File: config.mk
export PLATFORM = asap7
export DESIGN_NAME = gen_counter_flat
export DESIGN_NICKNAME = d
export VERILOG_FILES = /design/src/rtl/gen_counter_if.sv /design/src/rtl/gen_counter.sv /design/src/flat_wrapper.sv
export SDC_FILE = /design/constraint.sdc
export NUM_CORES = 1
export LEC_CHECK = 0
export BUFFER_PORTS_ARGS = -buffer_cell BUFx2_ASAP7_75t_R
export CAP_MARGIN = 20
export CELL_PAD_IN_SITES_DETAIL_PLACEMENT = 0
export CELL_PAD_IN_SITES_GLOBAL_PLACEMENT = 1
export CORE_ASPECT_RATIO = 0.9
export CORE_UTILIZATION = 40
export CORNER = WC
export DETAILED_ROUTE_END_ITERATION = 6
export PLACE_DENSITY = 0.79
export SYNTH_ARGS = -nofsm -noshare
export SYNTH_HDL_FRONTEND = slang
export SYNTH_SLANG_ARGS = --single-unit
export TNS_END_PERCENT = 5
File: constraint.sdc
# times in ps, capacitances in fF
create_clock -name clk -period 720 [get_ports clk]
set_input_delay 72 -clock clk [delete_from_list [all_inputs] [get_ports clk]]
set_output_delay 72 -clock clk [all_outputs]
set_load 3 [all_outputs]
File: src/rtl/gen_counter_if.sv
// Request/status bundle for gen_counter: control inputs from the master, registered count state back.
// Master drives load/count controls; slave (the counter) drives cnt_out/tc/ovf/halted.
interface gen_counter_if #(
  parameter int WIDTH = 5
);
  logic             load;
  logic [WIDTH-1:0] cnt_in;
  logic             enab;
  logic             up;
  logic [WIDTH-1:0] step;
  logic [WIDTH-1:0] limit;
  logic [1:0]       mode;
  logic             ovf_clr;
  logic [WIDTH-1:0] cnt_out;
  logic             tc;
  logic             ovf;
  logic             halted;

  modport master (
    output load, cnt_in, enab, up, step, limit, mode, ovf_clr,
    input  cnt_out, tc, ovf, halted
  );

  modport slave (
    input  load, cnt_in, enab, up, step, limit, mode, ovf_clr,
    output cnt_out, tc, ovf, halted
  );
endinterface

File: src/rtl/gen_counter.sv
// Up/down step counter with wrap/saturate/one-shot/hold modes, terminal-count pulse and sticky flag.
// One-cycle latency, all outputs registered; no backpressure, every count cycle is accepted.
module gen_counter #(
  parameter int WIDTH = 5
) (
  input  logic          clk,
  input  logic          rst,
  gen_counter_if.slave  bus
);

  localparam logic [1:0] MODE_WRAP = 2'b00;
  localparam logic [1:0] MODE_SAT  = 2'b01;
  localparam logic [1:0] MODE_ONE  = 2'b10;
  localparam logic [1:0] MODE_HOLD = 2'b11;

  logic [WIDTH-1:0] r_cnt;
  logic             r_tc;
  logic             r_ovf;
  logic             r_halted;

  logic             w_count;
  logic [WIDTH:0]   w_sum;
  logic             w_up_evt;
  logic             w_dn_evt;
  logic             w_evt;

  // The sum is kept one bit wider so an overflow past 2^WIDTH still counts as crossing limit.
  assign w_count  = bus.enab && !bus.load && !r_halted && (bus.mode != MODE_HOLD);
  assign w_sum    = {1'b0, r_cnt} + {1'b0, bus.step};
  assign w_up_evt = w_sum > {1'b0, bus.limit};
  assign w_dn_evt = r_cnt < bus.step;
  assign w_evt    = w_count && (bus.up ? w_up_evt : w_dn_evt);

  always_ff @(posedge clk) begin
    if (rst) begin
      r_cnt    <= '0;
      r_tc     <= 1'b0;
      r_ovf    <= 1'b0;
      r_halted <= 1'b0;
    end else begin
      r_tc <= w_evt;
      if (w_evt)
        r_ovf <= 1'b1;
      else if (bus.ovf_clr)
        r_ovf <= 1'b0;

      if (bus.load) begin
        r_cnt    <= bus.cnt_in;
        r_halted <= 1'b0;
      end else if (w_evt) begin
        case (bus.mode)
          MODE_WRAP: r_cnt <= bus.up ? '0 : bus.limit;
          MODE_SAT:  r_cnt <= bus.up ? bus.limit : '0;
          MODE_ONE: begin
            r_cnt    <= bus.up ? bus.limit : '0;
            r_halted <= 1'b1;
          end
          default:   r_cnt <= r_cnt;
        endcase
      end else if (w_count) begin
        r_cnt <= bus.up ? w_sum[WIDTH-1:0] : (r_cnt - bus.step);
      end
    end
  end

  assign bus.cnt_out = r_cnt;
  assign bus.tc      = r_tc;
  assign bus.ovf     = r_ovf;
  assign bus.halted  = r_halted;

endmodule

File: src/flat_wrapper.sv
// flat-port wrapper written by rule: the top's interface ports become plain ports
module gen_counter_flat 
#(
  parameter int WIDTH = 5
)
  (clk, rst, bus_load, bus_cnt_in, bus_enab, bus_up, bus_step, bus_limit, bus_mode, bus_ovf_clr, bus_cnt_out, bus_tc, bus_ovf, bus_halted);
  gen_counter_if #(.WIDTH(WIDTH)) bus_i ();
  input  logic clk;
  input  logic rst;
  input wire logic [$bits(bus_i.load)-1:0] bus_load;
  input wire logic [$bits(bus_i.cnt_in)-1:0] bus_cnt_in;
  input wire logic [$bits(bus_i.enab)-1:0] bus_enab;
  input wire logic [$bits(bus_i.up)-1:0] bus_up;
  input wire logic [$bits(bus_i.step)-1:0] bus_step;
  input wire logic [$bits(bus_i.limit)-1:0] bus_limit;
  input wire logic [$bits(bus_i.mode)-1:0] bus_mode;
  input wire logic [$bits(bus_i.ovf_clr)-1:0] bus_ovf_clr;
  output wire logic [$bits(bus_i.cnt_out)-1:0] bus_cnt_out;
  output wire logic [$bits(bus_i.tc)-1:0] bus_tc;
  output wire logic [$bits(bus_i.ovf)-1:0] bus_ovf;
  output wire logic [$bits(bus_i.halted)-1:0] bus_halted;
  assign bus_i.load = bus_load;
  assign bus_i.cnt_in = bus_cnt_in;
  assign bus_i.enab = bus_enab;
  assign bus_i.up = bus_up;
  assign bus_i.step = bus_step;
  assign bus_i.limit = bus_limit;
  assign bus_i.mode = bus_mode;
  assign bus_i.ovf_clr = bus_ovf_clr;
  assign bus_cnt_out = bus_i.cnt_out;
  assign bus_tc = bus_i.tc;
  assign bus_ovf = bus_i.ovf;
  assign bus_halted = bus_i.halted;
  gen_counter #(.WIDTH(WIDTH)) u_core (.clk(clk), .rst(rst), .bus(bus_i));
endmodule
# Word level (Yosys, flattened, before mapping)
# Cells that the tools add are included.
[word_totals]
register_bits = 8
latch_bits = 0
mem_bits_rw = 0
mem_bits_ro = 0
input_bits = 23
out_inout_bits = 8
word_cells = 35
memories = 0
[op_classes]
add_sub_neg = 2
mul = 0
div = 0
order_cmp = 2
n_eq_ne = 4
shifts = 0
n_mux = 10
n_bitwise = 0
n_reduce_logical = 13
[op_table]
columns = ["op", "n"]
rows = [
  ["two-way mux 5 bit", 6],
  ["one-hot mux 5 bit (2 select lines)", 1],
  ["adder 5 x 5 -> 6 bit", 1],
  ["> comparator 6 x 5 -> 1 bit", 1],
  ["< comparator 5 bit", 1],
  ["subtractor 5 bit", 1],
  ["logical AND 1 bit", 4],
  ["inequality test 4 bit, second input constant", 1],
  ["AND reduction 2 bit", 2],
  ["OR reduction 2 bit", 2],
  ["two-way mux 1 bit", 3],
  ["nonzero test 3 bit", 1],
  ["equality test 2 x 1 -> 1 bit, second input constant", 1],
  ["equality test 2 bit, second input constant", 1],
  ["zero test 1 bit", 2],
  ["zero test 2 bit", 1],
  ["inequality test 2 bit, second input constant", 1],
  ["nonzero test 2 bit", 1],
]

# Depth between registers and ports, before layout
# Gate-level depths: netlist of the first run.
[depth]
word_depth = 7
ltp_mapped = 12
mapped_depth_nobuf = 12

# Worst setup path before layout of the first run
# OpenSTA, ideal clock, no wires.
[synth_path]
path_type = "flip-flop to flip-flop"
start = "register u_core.r_cnt[0] (netlist: u_core.bus.cnt_out[0])"
end = "register u_core.r_cnt[2] (netlist: u_core.bus.cnt_out[2])"
setup_time_ps = 28.8
arrival_ps = 579.8
t_required_ps = 691.2
path_slack_ps = 111.3
path_stages_with_launch = 13
n_path_buf = 0
period_less_slack_ps = 608.7
path_cell_list = "DFFHQNx1 > AND2x2 > FAx1 > FAx1 > FAx1 > INVx1 > MAJx2 > OAI21x1 > AO211x2 > OA31x2 > OA21x2 > AND4x1 > OA31x2"
[synth_via]
elab_chain_len = 6
elab_cells_between_ends = 13
classes_between = "add/sub: 2; order compare: 2; eq/ne: 1; mux: 5; reduce/logical: 3"
[synth_rtl]
columns = ["element", "line_no", "source"]
rows = [
  ["start: declaration", "gen_counter.sv:16", "logic [WIDTH-1:0] r_cnt;"],
  ["start signal: assignment", "gen_counter.sv:48", "r_cnt <= bus.cnt_in;"],
  ["start signal: assignment", "gen_counter.sv:52", "MODE_WRAP: r_cnt <= bus.up ? '0 : bus.limit;"],
  ["start signal: assignment", "gen_counter.sv:53", "MODE_SAT: r_cnt <= bus.up ? bus.limit : '0;"],
  ["adder 5 x 5 -> 6 bit", "gen_counter.sv:29", "assign w_sum = {1'b0, r_cnt} + {1'b0, bus.step};"],
  ["> comparator 6 x 5 -> 1 bit", "gen_counter.sv:30", "assign w_up_evt = w_sum > {1'b0, bus.limit};"],
  ["two-way mux 1 bit", "gen_counter.sv:32", "assign w_evt = w_count && (bus.up ? w_up_evt : w_dn_evt);"],
  ["logical AND 1 bit", "gen_counter.sv:32", ""],
  ["inequality test 4 bit (no source line), or another cell as far along", "-", ""],
  ["AND reduction 2 bit (no source line) / two-way mux 5 bit (equally long branches)", "-", ""],
]
# Parallel ways exist; a longest one is shown, timed or not. The select of a mux whose other input is x is not followed.
# A chain may end at the register's enable or synchronous reset.

# Worst setup path after layout of the first run
[layout_path]
start = "register u_core.r_cnt[0] (netlist: u_core.bus.cnt_out[0])"
end = "register u_core.r_cnt[1] (netlist: u_core.bus.cnt_out[1])"
# Same word-level chain as after synthesis.

==> out/results.ini, run 1 <==
[timing]
min_period_ps=634.2
fmax_ghz=1.577
hold_viol_final=0
holdWs_ps=60.67
rsz0062_at_grt=no
tns_ps=0
setup_viol=0
worstMarginPinSlew_ps=104.7
relSlewSlack_pct=67.29
setup_ws_ps=85.78
fin_skew_ps=4.004
slew_violations=0
final.period_utilization_pct=88.09

[setup_path]
cp_slowest_cell=DFFHQNx1
crit_buf_inv=1
path_cells=AND2x2, FAx1, FAx1, FAx1, INVx1, MAJx2, OAI21x1, AO211x2, OA31x2, OAI21x1, OR4x2, AO31x2
cp-start-kind=flip-flop
crit_top_cell=FAx1
cp.required_ps=773
crit_fanout=8
cp.arrival_ps=687
max_stage_delay_ps=95
endpoint_kind=flip-flop
critPathTopFamily=adder cells
path_class=reg -> reg

[power]
clkPwrFrac_pct=14.5
seqPwrFrac_pct=29.3
p_total_mw=0.04678
power.density_mw_per_mm2=2797
p_sw_mw=0.01716
combPwrFrac_pct=56.2
peakVddDrop_mv=0.7915
leakage_nw=176.9
intPower_mw=0.02944
swShare_pct=36.69

[cts]
cts-root-buf=BUFx2
clock_sinks=8
tritoncts=built
clk_pin_slew_worst_paths_ps=22
cts_max_level=1
cts_made_buffers=3
ctsResizeCount=0
clk_latency_ps=56
holdBufCountCts=0
clockBufferDepth=2
cts_setup_buffers=0

[global_route]
grt_first_pass_wirelength_um=483
grt_usage_pct=6.200
grt_start_max_net_pins=10
grt_pass1_vias=1071
overflow=0

[die]
fp.dieW_um=8.090
fp.dieH_um=7.481
start_util_pct=40.89
ios=31
core_area_um2=32.66
die_area_um2=60.52
rows=20

[synthesis]
synth_warnings=1
synthTopCellsByArea=DFFHQNx1, XNOR2x2, FAx1, OA21x2, AND2x2
syn_area_um2=13.36
synthCells=108
synth_top_area_cell=DFFHQNx1
ys_seq_area_share_pct=17.47
ys_ff_latch=8
ys_types=32
avgSynthCellArea_um2=0.1237
synth_top_area_share_pct=17.47
synth_fp_nets=135

[routing]
wirelength_um=288
viasPerCell=6.022
wl_per_cell_um=1.609
drc=0
wl_m2_um=115
dr_total_vias=1078
route.m4.wl_um=31
dr_wl_m3_um=126
antenna_left=0
dr.pass1.iters=2
initialDrtViolationCount=29

[place]
place_hpwl_um=243.3
numPortBuffers=30
place.gp.congestion=0.4862
placed_cell_area_um2=16.50
numPlacedInstances=176
dp_slack_ps=79.93

[cells_and_area]
drive_gt1_share_pct=58.27
syn2layout_area_growth_pct=25.22
stdcell_area_um2=16.72
final_cell_mix=BUFx2, INVx1
fin_nets=168
post-route-util_pct=51.21
final_cells=179
antenna_cells=0
final_common_cell=BUFx2

[hold_path]
min_path_type=in -> reg

[flow_run]
drv_cap=0

[run_status]
outcome=finished clean

==> cells in the mapped netlist <==
library cell,instances
AND2x2,8
AND3x1,3
AND4x1,1
AND4x2,1
AO211x2,1
AO21x1,8
AO221x2,1
AO22x1,3
AO22x2,1
AO31x2,3
AO32x1,1
AOI22x1,1
BUFx3,1
BUFx5,1
DFFHQNx1,8
FAx1,4
INVx1,12
INVx2,4
INVx4,1
MAJx2,5
NAND2x1,4
NOR2x1,8
OA211x2,2
OA21x2,7
OA22x2,1
OA31x2,2
OAI21x1,2
OR2x2,1
OR3x1,3
OR4x2,1
XNOR2x2,7
XOR2x2,2
==> flip-flops by register name, indices dropped and copies added (netlist names) <==
register / cells
u_core.bus.ovf: 1
u_core.bus.halted: 1
u_core.bus.tc: 1
u_core.bus.cnt_out: 5
==> worst register-to-register path: stages, from the launching register on <==
cell and delay [ps]:
DFFHQNx1 95, AND2x2 47, FAx1 42, FAx1 52
FAx1 51, INVx1 28, MAJx2 49, OAI21x1 30
AO211x2 44, OA31x2 46, OAI21x1 40, OR4x2 78
AO31x2 31
==> power by group through the flow <==
stage	Combinational [mW]	Clock (mW)	Sequential, mW
3_5_place_dp	0.0262	0	0.0140
3_3_place_gp	0.0261	0	0.0140
5_1_grt	0.0275	0.00746	0.0138
4_1_cts	0.0263	0.00689	0.0137
6_report	0.0263	0.00678	0.0137
2_1_floorplan	0.0212	0	0.0138
==> layout make-up <==
type / instances / area [um^2]
Multi-Input combinational cell: 81 / 9.973
Sequential cell: 8 / 2.333
Fill cell: 176 / 15.94
Clock buffer: 3 / 0.2187
Inverter: 17 / 0.8456
Tap cell: 40 / 1.166
Timing Repair Buffer: 30 / 2.187
==> layer usage <==
metal  track usage, %  vias up  share of wire [%]
M1                  -      427                  -
M2              14.66      564                 40
M3              11.18       70                 44
M4              2.780       17                 11
M5              1.773        0                5.2
M6                  0        0                  0
M7                  0        -                  0
==> logic make-up (layout without fill, tap and decap cells) <==
| family | Yosys count | count (layout) | share of synthesized area, % |
|---|---|---|---|
| AOI/OAI and AO/OA | 33 | 33 | 32.64 |
| buffers and inverters | 19 | 50 | 7.860 |
| adders and majority gates | 9 | 9 | 11.03 |
| DFF | 8 | 8 | 17.47 |
| and+or+nand+nor | 30 | 30 | 20.20 |
| xor gates and xnor gates | 9 | 9 | 10.81 |
==> worst paths after layout <==
path                         startpoint                    end  slack [ps]  cells past startpoint
setup / recovery  u_core.bus.cnt_out[0]  u_core.bus.cnt_out[1]          86                     12
hold / removal              bus_ovf_clr         u_core.bus.ovf          61                      3
setup reg to reg  u_core.bus.cnt_out[0]  u_core.bus.cnt_out[1]          86                     12
hold reg to reg          u_core.bus.ovf         u_core.bus.ovf         114                      2
Power figures use the tool's default switching activity.
==> run 2: changes to the inputs <==
--- a/config.mk
+++ b/config.mk
@@ -5,15 +5,15 @@
 export SDC_FILE = /design/constraint.sdc
 export NUM_CORES = 1
 export LEC_CHECK = 0
-export BUFFER_PORTS_ARGS = -buffer_cell BUFx2_ASAP7_75t_R
 export CAP_MARGIN = 20
 export CELL_PAD_IN_SITES_DETAIL_PLACEMENT = 0
 export CELL_PAD_IN_SITES_GLOBAL_PLACEMENT = 1
 export CORE_ASPECT_RATIO = 0.9
-export CORE_UTILIZATION = 40
+export CORE_UTILIZATION = 43
 export CORNER = WC
 export DETAILED_ROUTE_END_ITERATION = 6
-export PLACE_DENSITY = 0.79
+export DONT_BUFFER_PORTS = 1
+export PLACE_DENSITY = 0.72
 export SYNTH_ARGS = -nofsm -noshare
 export SYNTH_HDL_FRONTEND = slang
 export SYNTH_SLANG_ARGS = --single-unit
==> out/results.ini, run 2 (synthesis gave the netlist of run 1 again) <==
[setup_path]
path_class=reg -> reg
r2r_start=u_core.bus.cnt_out[0]
cp.arrival_ps=680  ; -8 ps
crit_start=u_core.bus.cnt_out[0]
endpoint_kind=flip-flop
cp.required_ps=773  ; about the same
crit_fanout=8  ; unchanged
cp-start-kind=flip-flop
reg2reg_slack_ps=94  ; +8 ps

[cts]
cts-root-buf=BUFx2
cts_setup_buffers=0  ; unchanged
ctsResizeCount=0  ; unchanged
clk_latency_ps=55  ; about the same
holdBufCountCts=0  ; unchanged
clock_sinks=8  ; unchanged
clk_pin_slew_worst_paths_ps=25  ; +2 ps
cts_max_level=1  ; unchanged
tritoncts=built
cts_made_buffers=3  ; unchanged
clockBufferDepth=2  ; unchanged

[timing]
hold_viol_final=0  ; unchanged
setup_viol=0  ; unchanged
rsz0062_at_grt=no
fmax_ghz=1.596  ; +1.2%
fin_skew_ps=3.923  ; -0.08163 ps
slew_violations=0  ; unchanged
tns_ps=0  ; unchanged
final.period_utilization_pct=87.01  ; -1.1 points
worstMarginPinSlew_ps=104.6  ; -0.1026 ps
min_period_ps=626.4  ; -7.784 ps
holdWs_ps=27.93  ; -32.75 ps
relSlewSlack_pct=67.32  ; about the same
setup_ws_ps=93.56  ; +7.784 ps

[die]
die_area_um2=57.38  ; -5.2%
start_util_pct=44.64  ; +3.7 points
fp.dieH_um=7.287  ; -2.6%
core_area_um2=29.92  ; -8.4%
ios=31  ; unchanged
rows=19  ; -5.0%
fp.dieW_um=7.874  ; -2.7%

[flow_run]
drv_cap=0  ; unchanged

[power]
leakage_nw=142.8  ; -19%
clkPwrFrac_pct=15.7  ; +1.2 points
swShare_pct=35.51  ; -1.2 points
combPwrFrac_pct=52.2  ; -4.0 points
seqPwrFrac_pct=32.0  ; +2.7 points
peakVddDrop_mv=1.815  ; +130%
power.density_mw_per_mm2=2952  ; +5.5%
p_sw_mw=0.01518  ; -12%
intPower_mw=0.02742  ; -6.9%

[run_status]
outcome=finished clean

[routing]
antenna_left=0  ; unchanged
drc=0  ; unchanged
wl_m2_um=101  ; -12%
dr_total_vias=936  ; -13%
initialDrtViolationCount=15  ; -48%
viasPerCell=6.367  ; +5.7%
route.m4.wl_um=42  ; +35%
dr_wl_m3_um=109  ; -13%
wl_per_cell_um=1.837  ; +14%
wirelength_um=270  ; -6.3%
dr.pass1.iters=2  ; unchanged

[cells_and_area]
final_cell_mix=INVx1, AND2x2, NOR2x1, AO21x1, DFFHQNx1
fin_nets=138  ; -18%
antenna_cells=0  ; unchanged
final_common_cell=INVx1
syn2layout_area_growth_pct=8.408
largest_register_ffs=5  ; unchanged
drive_gt1_share_pct=46.79  ; -11 points
post-route-util_pct=48.39  ; -2.8 points
stdcell_area_um2=14.48  ; -13%

[global_route]
overflow=0  ; unchanged
grt_first_pass_wirelength_um=437  ; -9.5%
grt_usage_pct=6.284  ; +0.083 points
grt_start_max_net_pins=10  ; unchanged
grt_pass1_vias=914  ; -15%

[place]
place.gp.congestion=0.4861  ; about the same
place_hpwl_um=229.7  ; -5.6%
numPortBuffers=0  ; -100%
dp_slack_ps=86.68  ; +6.753 ps
placed_cell_area_um2=14.26  ; -14%

[hold_path]
min_path_type=in -> reg
worstHoldStart=bus_load

[run 2: critical path, cell delays in order, from the launching register on]
cell      delay, ps
DFFHQNx1         95
AND2x2           46
FAx1             41
FAx1             54
FAx1             50
INVx1            27
MAJx2            49
OAI21x1          28
AO211x2          42
OA31x2           46
OAI21x1          39
OR4x2            77
AO31x2           31
[run 2: stage by stage]
stage | total power [mW] | instances
after detailed placement | 0.03644 | 144
after global routing | 0.04465 | 147
final | 0.04274 | 147
after global placement | 0.03642 | 144
after floorplan | 0.03499 | 108
after CTS | 0.04317 | 147
[run 2: area by class of cell]
type	instances	area, um^2
clock buffer	3	0.2187
multi-input combinational	81	9.973
fill	168	15.44
tap	38	1.108
sequential	8	2.333
inverter	17	0.8456
[run 2: power groups by stage]
stage | combinational [mW] | clock (mW) | sequential, mW
final | 0.0223 | 0.00673 | 0.0137
after global routing | 0.0235 | 0.00736 | 0.0138
after CTS | 0.0225 | 0.00699 | 0.0137
after detailed placement | 0.0224 | 0 | 0.0140
after global placement | 0.0224 | 0 | 0.0140
after floorplan | 0.0212 | 0 | 0.0138
[run 2: worst paths after layout]
kind	endpoint	depth (start not counted)
hold reg to reg	u_core.bus.ovf	2
setup reg to reg	u_core.bus.cnt_out[1]	12
setup / recovery	u_core.bus.cnt_out[1]	12
hold / removal	u_core.bus.halted	2
[run 2: per-layer routing]
layer  part of all wire [%]  track usage [%]  vias up
M1                        -                -      367
M6                        0                0        0
M4                       16            4.648       16
M5                      5.9            1.414        0
M3                       40            11.25       69
M7                        0                0        -
M2                       37            13.77      484
==> run 3: changes to the inputs <==
--- a/config.mk
+++ b/config.mk
@@ -9,11 +9,12 @@
 export CELL_PAD_IN_SITES_DETAIL_PLACEMENT = 0
 export CELL_PAD_IN_SITES_GLOBAL_PLACEMENT = 1
 export CORE_ASPECT_RATIO = 0.9
-export CORE_UTILIZATION = 43
+export CORE_UTILIZATION = 41
 export CORNER = WC
+export CTS_CLUSTER_DIAMETER = 20
 export DETAILED_ROUTE_END_ITERATION = 6
 export DONT_BUFFER_PORTS = 1
-export PLACE_DENSITY = 0.72
+export PLACE_DENSITY = 0.7
 export SYNTH_ARGS = -nofsm -noshare
 export SYNTH_HDL_FRONTEND = slang
 export SYNTH_SLANG_ARGS = --single-unit
==> out/results.ini, run 3 (synthesis gave the netlist of run 1 again) <==
[run_status]
outcome=finished clean

[routing]
antenna_left=0  ; unchanged
viasPerCell=6.476  ; +1.7%
initialDrtViolationCount=8  ; -7
dr_total_vias=952  ; +1.7%
dr.pass1.iters=2  ; unchanged
wl_per_cell_um=1.871  ; +1.9%
wirelength_um=275  ; +1.9%
drc=0  ; unchanged

[timing]
slew_violations=0  ; unchanged
final.period_utilization_pct=86.80  ; -0.21 points
hold_viol_final=0  ; unchanged
setup_viol=0  ; unchanged
worstMarginPinSlew_ps=101.6  ; -2.947 ps
tns_ps=0  ; unchanged
relSlewSlack_pct=68.24  ; +0.92 points
fmax_ghz=1.600  ; +0.24%
fin_skew_ps=4.116  ; +0.1932 ps
min_period_ps=624.9  ; -1.493 ps
setup_ws_ps=95.05  ; +1.493 ps
rsz0062_at_grt=no

[power]
power.density_mw_per_mm2=2963  ; +0.37%
leakage_nw=142.8  ; unchanged
peakVddDrop_mv=0.6097  ; -66%

[hold_path]
worstHoldStart=bus_load
hold_end=u_core.bus.halted
whs_path_depth=2  ; unchanged
min_path_type=in -> reg

[cts]
tritoncts=built
clockBufferDepth=2  ; unchanged
cts-root-buf=BUFx2
clock_sinks=8  ; unchanged
clk_pin_slew_worst_paths_ps=26  ; about the same
clk_latency_ps=56  ; about the same
ctsResizeCount=0  ; unchanged
cts_made_buffers=3  ; unchanged
cts_max_level=1  ; unchanged
holdBufCountCts=0  ; unchanged
cts_setup_buffers=0  ; unchanged

[setup_path]
reg2reg_slack_ps=95  ; about the same
timing.rr.end=u_core.bus.cnt_out[1]
r2r_start=u_core.bus.cnt_out[0]
path_class=reg -> reg
cp-start-kind=flip-flop
endpoint_kind=flip-flop
cp_slowest_cell=DFFHQNx1
cp.arrival_ps=679  ; about the same
crit_buf_inv=1  ; unchanged
cp.required_ps=774  ; about the same
ff2ff_path_depth=12  ; unchanged
crit_top_cell=FAx1
critPathTopFamily=adder cells
crit_fanout=8  ; unchanged
path_cells=AND2x2, FAx1, FAx1, FAx1, INVx1, MAJx2, OAI21x1, AO211x2, OA31x2, OAI21x1, OR4x2, AO31x2
max_stage_delay_ps=94  ; about the same

[cells_and_area]
final_cells=147  ; unchanged
stdcell_area_um2=14.48  ; unchanged
final_cell_mix=INVx1, AND2x2, NOR2x1, AO21x1, DFFHQNx1
fin_nets=138  ; unchanged
drive_gt1_share_pct=46.79  ; unchanged
largest_register_ffs=5  ; unchanged
syn2layout_area_growth_pct=8.408  ; unchanged
final_common_cell=INVx1
antenna_cells=0  ; unchanged

[global_route]
overflow=0  ; unchanged
grt_start_max_net_pins=10  ; unchanged
grt_usage_pct=6.033  ; -0.25 points
grt_pass1_vias=934  ; +2.2%
grt_first_pass_wirelength_um=450  ; +3.0%

[die]
die_area_um2=59.43  ; +3.6%
rows=19  ; unchanged
start_util_pct=43.83  ; -0.81 points
fp.dieH_um=7.414  ; +1.7%
fp.dieW_um=8.016  ; +1.8%
ios=31  ; unchanged
core_area_um2=30.47  ; +1.9%

[place]
placed_cell_area_um2=14.26  ; unchanged
numPlacedInstances=144  ; unchanged
dp_slack_ps=88.52  ; +1.838 ps
place_hpwl_um=236.8  ; +3.1%
numPortBuffers=0  ; unchanged
place.gp.congestion=0.4839  ; -0.45%

[flow_run]
drv_cap=0  ; unchanged

-- run 3: routing by layer --
layer / up-vias / track usage [%] / wire (um)
M7: - / 0 / 0
M6: 0 / 0 / 0
M5: 0 / 3.134 / 21
M4: 19 / 3.757 / 34
M3: 62 / 10.39 / 112
M2: 503 / 12.71 / 107
M1: 368 / - / -
-- run 3: worst max-delay path by stage --
stage	to	start	slack, ps	cells past startpoint
6_report	u_core.bus.cnt_out[1]	u_core.bus.cnt_out[0]	95	12
5_1_grt	u_core.bus.cnt_out[1]	u_core.bus.cnt_out[0]	63	12
4_1_cts	u_core.bus.cnt_out[1]	u_core.bus.cnt_out[0]	89	12
3_5_place_dp	u_core.bus.cnt_out[2]	u_core.bus.cnt_out[0]	89	12
3_3_place_gp	u_core.bus.cnt_out[1]	u_core.bus.cnt_out[0]	96	12
2_1_floorplan	u_core.bus.cnt_out[2]	u_core.bus.cnt_out[0]	111	12
-- run 3: final cells by class --
type | count | area (um^2)
Inverter | 17 | 0.8456
Clock buffer | 3 | 0.2187
Multi-Input combinational cell | 81 | 9.973
Sequential cell | 8 | 2.333
Fill cell | 174 | 15.99
Tap cell | 38 | 1.108
-- run 3: power by group --
part	switching, mW	total, mW	internal, mW	leakage, nW
sequential	0.00153	0.0137	0.0121	21.9
clock	0.00354	0.00686	0.00331	2.83
combinational	0.0103	0.0224	0.0120	118
total	0.0153	0.0429	0.0274	143
-- run 3: per-stage QoR --
step | utilization [%] | hold WS [ps] | total power [mW]
after floorplan | - | 97.45 | 0.03499
after global placement | 46.79 | 89.70 | 0.03646
after detailed placement | 46.79 | 90.59 | 0.03647
after CTS | 47.51 | 26.57 | 0.04326
after global routing | 47.51 | 26.30 | 0.04469
final | 47.51 | 26.63 | 0.04290
-- run 3: worst reg2reg max path, delay by kind of cell (launching register included) --
kind,cells,stage delay (ps)
AND/OR/NAND/NOR,2,124
adder cells (fa/ha/maj),4,191
AO/OA/AOI/OAI,5,188
buffers and inverters,1,27
flip-flops,1,94
